--- config.mk ---
export PLATFORM = asap7
export DESIGN_NAME = cpu_regfile
export DESIGN_NICKNAME = d
export VERILOG_FILES = /design/src/rtl/cpu_regfile.sv
export SDC_FILE = /design/constraint.sdc
export NUM_CORES = 2
export LEC_CHECK = 0
export BUFFER_PORTS_ARGS = -buffer_cell BUFx2_ASAP7_75t_R
export CAP_MARGIN = 5
export CELL_PAD_IN_SITES_DETAIL_PLACEMENT = 1
export CELL_PAD_IN_SITES_GLOBAL_PLACEMENT = 1
export CORE_MARGIN = 1.2
export CORE_UTILIZATION = 40
export CORNER = BC
export DETAILED_ROUTE_END_ITERATION = 7
export PLACE_DENSITY = 0.76
export SLEW_MARGIN = 40
export SYNTH_ARGS = -nofsm -noshare
export SYNTH_HDL_FRONTEND = slang
export SYNTH_SLANG_ARGS = --single-unit
--- constraint.sdc ---
# times in ps, capacitances in fF
create_clock -name clk -period 390 [get_ports clk]
set_clock_uncertainty 15 [all_clocks]
set_input_delay 58.5 -clock clk [delete_from_list [all_inputs] [get_ports clk]]
set_output_delay 58.5 -clock clk [all_outputs]
set_load 5 [all_outputs]
--- src/rtl/cpu_regfile.sv ---
// cpu_regfile: general-purpose register bank plus instruction pointer.
//
// Ports:
//   clk, rst_n        clock and asynchronous active-low reset
//   reg_id, reg_re    read select / enable; reg_out follows reg_id while
//                     reg_re=1 and holds the last sampled read otherwise
//   reg_out           read data (combinational read mux / hold latch)
//   reg_we, reg_wid,  write enable, write select, write data
//   reg_in
//   ip_set, ip_val    load IP with a jump target (wins over ip_inc)
//   ip_inc            advance IP by IP_STEP (wraps modulo 2^64)
//   ip                current instruction pointer (registered)
module cpu_regfile #(
  parameter int unsigned NREGS    = 16,
  parameter bit          ZERO_R0  = 1'b0,
  parameter logic [63:0] RESET_IP = 64'd0,
  parameter logic [63:0] IP_STEP  = 64'd8
) (
  input  logic        clk,
  input  logic        rst_n,
  input  logic [3:0]  reg_id,
  input  logic        reg_re,
  output logic [63:0] reg_out,
  input  logic        reg_we,
  input  logic [3:0]  reg_wid,
  input  logic [63:0] reg_in,
  input  logic        ip_set,
  input  logic [63:0] ip_val,
  input  logic        ip_inc,
  output logic [63:0] ip
);

  localparam int unsigned DATA_W = 64;
  localparam int unsigned ID_W   = 4;
  localparam int unsigned NSLOTS = 16;

  logic [DATA_W-1:0] regs [NSLOTS];
  logic [DATA_W-1:0] hold_q;
  logic [DATA_W-1:0] rd_val_c;
  logic              rd_hit_c;
  logic              wr_hit_c;

  // An id addresses storage only if implemented and not the hardwired zero.
  always_comb begin
    rd_hit_c = (32'(reg_id) < NREGS) && !(ZERO_R0 && (reg_id == ID_W'(0)));
    wr_hit_c = reg_we && (32'(reg_wid) < NREGS)
               && !(ZERO_R0 && (reg_wid == ID_W'(0)));
    rd_val_c = rd_hit_c ? regs[reg_id] : '0;
  end

  // Live read while enabled, otherwise the last sampled operand.
  assign reg_out = reg_re ? rd_val_c : hold_q;

  // Register bank; slots beyond NREGS stay at their reset value of zero.
  always_ff @(posedge clk or negedge rst_n) begin
    if (!rst_n) begin
      for (int i = 0; i < int'(NSLOTS); i++) begin
        regs[i] <= '0;
      end
    end else begin
      for (int i = 0; i < int'(NSLOTS); i++) begin
        if (wr_hit_c && (reg_wid == ID_W'(i))) begin
          regs[i] <= reg_in;
        end
      end
    end
  end

  // Hold latch captures the pre-write value shown on reg_out; writes never
  // refresh it, so a stale operand is kept on purpose.
  always_ff @(posedge clk or negedge rst_n) begin
    if (!rst_n) begin
      hold_q <= '0;
    end else if (reg_re) begin
      hold_q <= rd_val_c;
    end
  end

  // Instruction pointer: jump has priority over sequential advance.
  always_ff @(posedge clk or negedge rst_n) begin
    if (!rst_n) begin
      ip <= RESET_IP;
    end else if (ip_set) begin
      ip <= ip_val;
    end else if (ip_inc) begin
      ip <= ip + IP_STEP;
    end
  end

endmodule

# [After elaboration in Yosys (flattened, before gate mapping)]
# Cells that the tools add are included.
[totals] ram_bits=0 output_inout_bits=128 elab_cells=60 ff_bits=1152 rom_bits=0 memories=0 latchBits=0 in_bits=142
[classes] n_div=0 n_lt_le_gt_ge=1 eq_ne=15 addsub=1 multipliers=0 reduce_logical=18 shift=0 mux=6 bitwise_logic=1
[ops] cell="2-to-1 mux 64 bit" n=5
[ops] cell="binary-select mux 64 bit (select 4 bit)" n=1
[ops] cell="adder 64 x 4 -> 64 bit, second input constant" n=1
[ops] cell="== test 4 bit, second input constant" n=8
[ops] cell="== test 4 x 3 -> 1 bit, second input constant" n=4
[ops] cell="logical AND 1 bit" n=16
[ops] cell="== test 4 x 2 -> 1 bit, second input constant" n=2
[ops] cell=">= comparator 5 bit, second input constant" n=1
[ops] cell="inverter 4 -> 5 bit" n=1
[ops] cell="== test 4 x 1 -> 1 bit, second input constant" n=1
[ops] cell="zero test 4 bit" n=1
[ops] cell="nonzero test 2 bit" n=1

# [Longest topological paths before layout]
[depth] depth_word=5 ltp_mapped=8 depth_no_buf=5

# [Worst setup path after synthesis]
# Ideal clock, no wire load.
[synth_path] path_kind="input-to-output" from="input port reg_id[1]" to="output port reg_out[43]" t_arrival_ps=237.8 path_buffers=4 required_time_ps=316.5 setup_slack_ps=78.7 cell_stages=8 path_cell_list="BUFx2 BUFx2 BUFx2 BUFx2 OA211x2 OR3x1 AO21x1 OA211x2"
[synth_via] elab_chain_len=5
[synth_lines] element="start, declared" line_no="21" rtl="input logic [3:0] reg_id,"
[synth_lines] element="inverter 4 -> 5 bit (implied by the code)" line_no="48" rtl="rd_val_c = rd_hit_c ? regs[reg_id] : '0;"
[synth_lines] element="binary-select mux 64 bit (select 4 bit)" line_no="48"
[synth_lines] element="2-to-1 mux 64 bit (implied by the code) (2 in series)" line_no="48"
[synth_lines] element="2-to-1 mux 64 bit"
[synth_lines] element="end, declared" line_no="23" rtl="output logic [63:0] reg_out,"
# Every way passes these cells. The select of a mux whose other input is x is not followed.

# [Final worst setup path]
[layout_path] from="input port reg_id[0]" to="output port reg_out[31]"
# Same word-level chain as after synthesis.

==> flow_summary.json <==
{
  "worstSkewPairLatency_ps": 83,
  "pre_cts_ws_ps": 11.11,
  "gr-usage-all-layers": 0.1142,
  "regToRegEndpoint": "ip[42]",
  "die_h_um": 48.98,
  "grt_pass1_vias": 59570,
  "placed_cell_area_um2": 939.0,
  "dr.pass1.iters": 4,
  "holdPathStages": 4,
  "p_leak_uw": 0.4762,
  "r2r-start": "ip[7]",
  "crit_type": "input pin to output pin",
  "syn_to_final_growth_pct": 15.47,
  "async_flop_share": 1.000,
  "drv_slew": 0,
  "dieArea_mm2": 0.002399,
  "cts_tree": "done",
  "reg2reg_slack_ps": 74,
  "worstRegToRegCells": 6,
  "n_antenna_cell": 0,
  "clockRootBuffer": "BUFx16f",
  "io_buffers": 269,
  "drc": 0,
  "period_share": 1.029,
  "synth_top_flop_cell": "DFFASRHQNx1",
  "start_util": 0.4043,
  "layout_commonest_cell": "AO21x1",
  "row_count": 171,
  "whs_ps": 11.26,
  "cts.sinks": 1152,
  "ys_seq_area_frac": 0.5031,
  "clk_pin_slew_ps": 17,
  "place_congestion": 0.5773,
  "cts_buffer_depth": 3,
  "ys_types": 33,
  "syn_area_um2": 867.9,
  "viasPerCell": 7.782,
  "final_util": 0.4669,
  "rsz0062_at_grt": "false",
  "stdcell_area_mm2": 0.001002,
  "startpoint_type": "input pin",
  "die_w_um": 48.98,
  "setup_viol": 9,
  "routed-via-count": 64680,
  "post-dp-hpwl_um": 14430,
  "yosys_warnings": 1,
  "synth-seq-cells": 1152,
  "fmax_mhz": 2492,
  "wire_per_inst_um": 2.812,
  "peakVddDrop_v": 0.006731,
  "hold_viol": 0,
  "core_area_mm2": 0.002147,
  "postRouteAntennaNets": 0,
  "finalPower_uw": 13760,
  "drive_gt1_frac": 0.2191,
  "drt_iter0_markers": 1807,
  "worst-path-max-fanout": 59,
  "cp-end-kind": "output pin",
  "worst_pin_slew_ps": 214.2,
  "nets": 7977,
  "violations": "setup timing",
  "ioPinCount": 270,
  "min_to": "regs[726]",
  "drt_wl_total_um": 23370,
  "final_cell_mix": "AO21x1 (1195), DFFASRHQNx1 (1152), TIEHIx1 (1152)",
  "max_slew_margin": 0.3308,
  "outcome": "finished with violations",
  "worst_slack_ps": -11.30,
  "cap_viol_max_count": 0,
  "grt_max_degree": 96,
  "min_period_ps": 401.3,
  "cts_setup_buffers": 0,
  "grt_first_pass_wirelength_um": 34940,
  "worstPathArrival_ps": 328,
  "cp.required_ps": 317,
  "htree_levels": 2,
  "avgSynthCellArea_um2": 0.1394,
  "hold_class": "input pin to flop",
  "hold_path.startpoint": "reg_in[22]",
  "overflow": 0,
  "synthCells": 6228,
  "power_density_mw_per_mm2": 13730,
  "cts_buffers": 60
}
cell families (layout without fill, tap and decap cells):
family	count (synthesis)	after routing	synth area share
AOI/OAI and AO/OA	1846	1846	0.2097
xor gates and xnor gates	12	12	0.002217
buffers and inverters	1187	1691	0.07776
DFF	1152	1152	0.5031
other	1	1152	0.00005040
and+or+nand+nor	2030	2030	0.2071
per-layer routing:
metal,GRT usage,wire [µm],vias to the layer above
M6,0,6,0
M1,-,-,22590
M7,0,0,-
M2,0.2766,8550,37580
M5,0.01706,482,6
M4,0.01835,2426,394
M3,0.2438,11910,4106
through the flow:
step | instances | setup TNS [ps]
after floorplan | 7379 | 0
after global placement | 7785 | 0
after detailed placement | 7785 | 0
after CTS | 8309 | 0
after global routing | 8311 | 0
final | 8311 | -53.81
flip-flops by register name (all words and copies together), names as in the netlist:
signal,cells
hold_q,64
ip,64
regs,1024
worst max-delay path by stage:
stage	start	endpoint	slack, ps	depth (start not counted)
floorplan	reg_id[1]	reg_out[43]	79	8
global placement	reg_id[0]	reg_out[31]	15	8
detailed placement	reg_id[0]	reg_out[31]	11	8
CTS	reg_id[0]	reg_out[31]	10	8
global route	reg_id[0]	reg_out[54]	3	8
finish	reg_id[0]	reg_out[31]	-11	8
cell usage after synthesis (12+ instances only):
cell | number | area [µm²]
AND2x2 | 43 | 3.762
AND3x1 | 16 | 1.400
AO21x1 | 1195 | 104.5
AO22x1 | 15 | 1.968
BUFx2 | 529 | 38.56
DFFASRHQNx1 | 1152 | 436.7
INVx1 | 656 | 28.69
NAND2x1 | 527 | 46.10
NOR2x1 | 1043 | 91.24
OA211x2 | 582 | 67.88
OA21x2 | 15 | 1.531
OAI21x1 | 18 | 2.100
OR2x2 | 17 | 1.487
OR3x1 | 289 | 25.28
OR4x1 | 57 | 5.817
OR5x1 | 21 | 2.449
XNOR2x2 | 12 | 1.925
cell type report:
type | instances | area [µm²]
Tie cell | 1152 | 50.39
Sequential cell | 1152 | 436.7
Inverter | 656 | 28.77
Fill cell | 13790 | 1144
Clock inverter | 18 | 2.377
Tap cell | 428 | 12.48
Clock buffer | 92 | 29.87
Timing Repair Buffer | 925 | 76.69
Multi-Input combinational cell | 3888 | 364.9
power breakdown:
group          switching, µW  total, µW  internal [µW]  leakage [µW]
clock                   1640       3950           2300        0.0316
combinational           1650       3610           1960         0.309
sequential               880       6200           5320         0.136
worst max-delay path, cell delays in order:
cell	delay (ps)
BUFx4	22
INVx4	19
BUFx12f	24
OA211x2	58
OR3x1	22
AO21x1	16
OA211x2	31
BUFx2	22
timing repair:
| item | CTS | global route |
|---|---|---|
| endpoints found under the hold margin | 1163 | 0 |
| hold buffers | 414 | 0 |
| setup endpoints to repair | 0 | 18 |
| resized for setup | 0 | 3 |
Note: power is estimated with default switching activity, not from simulation.
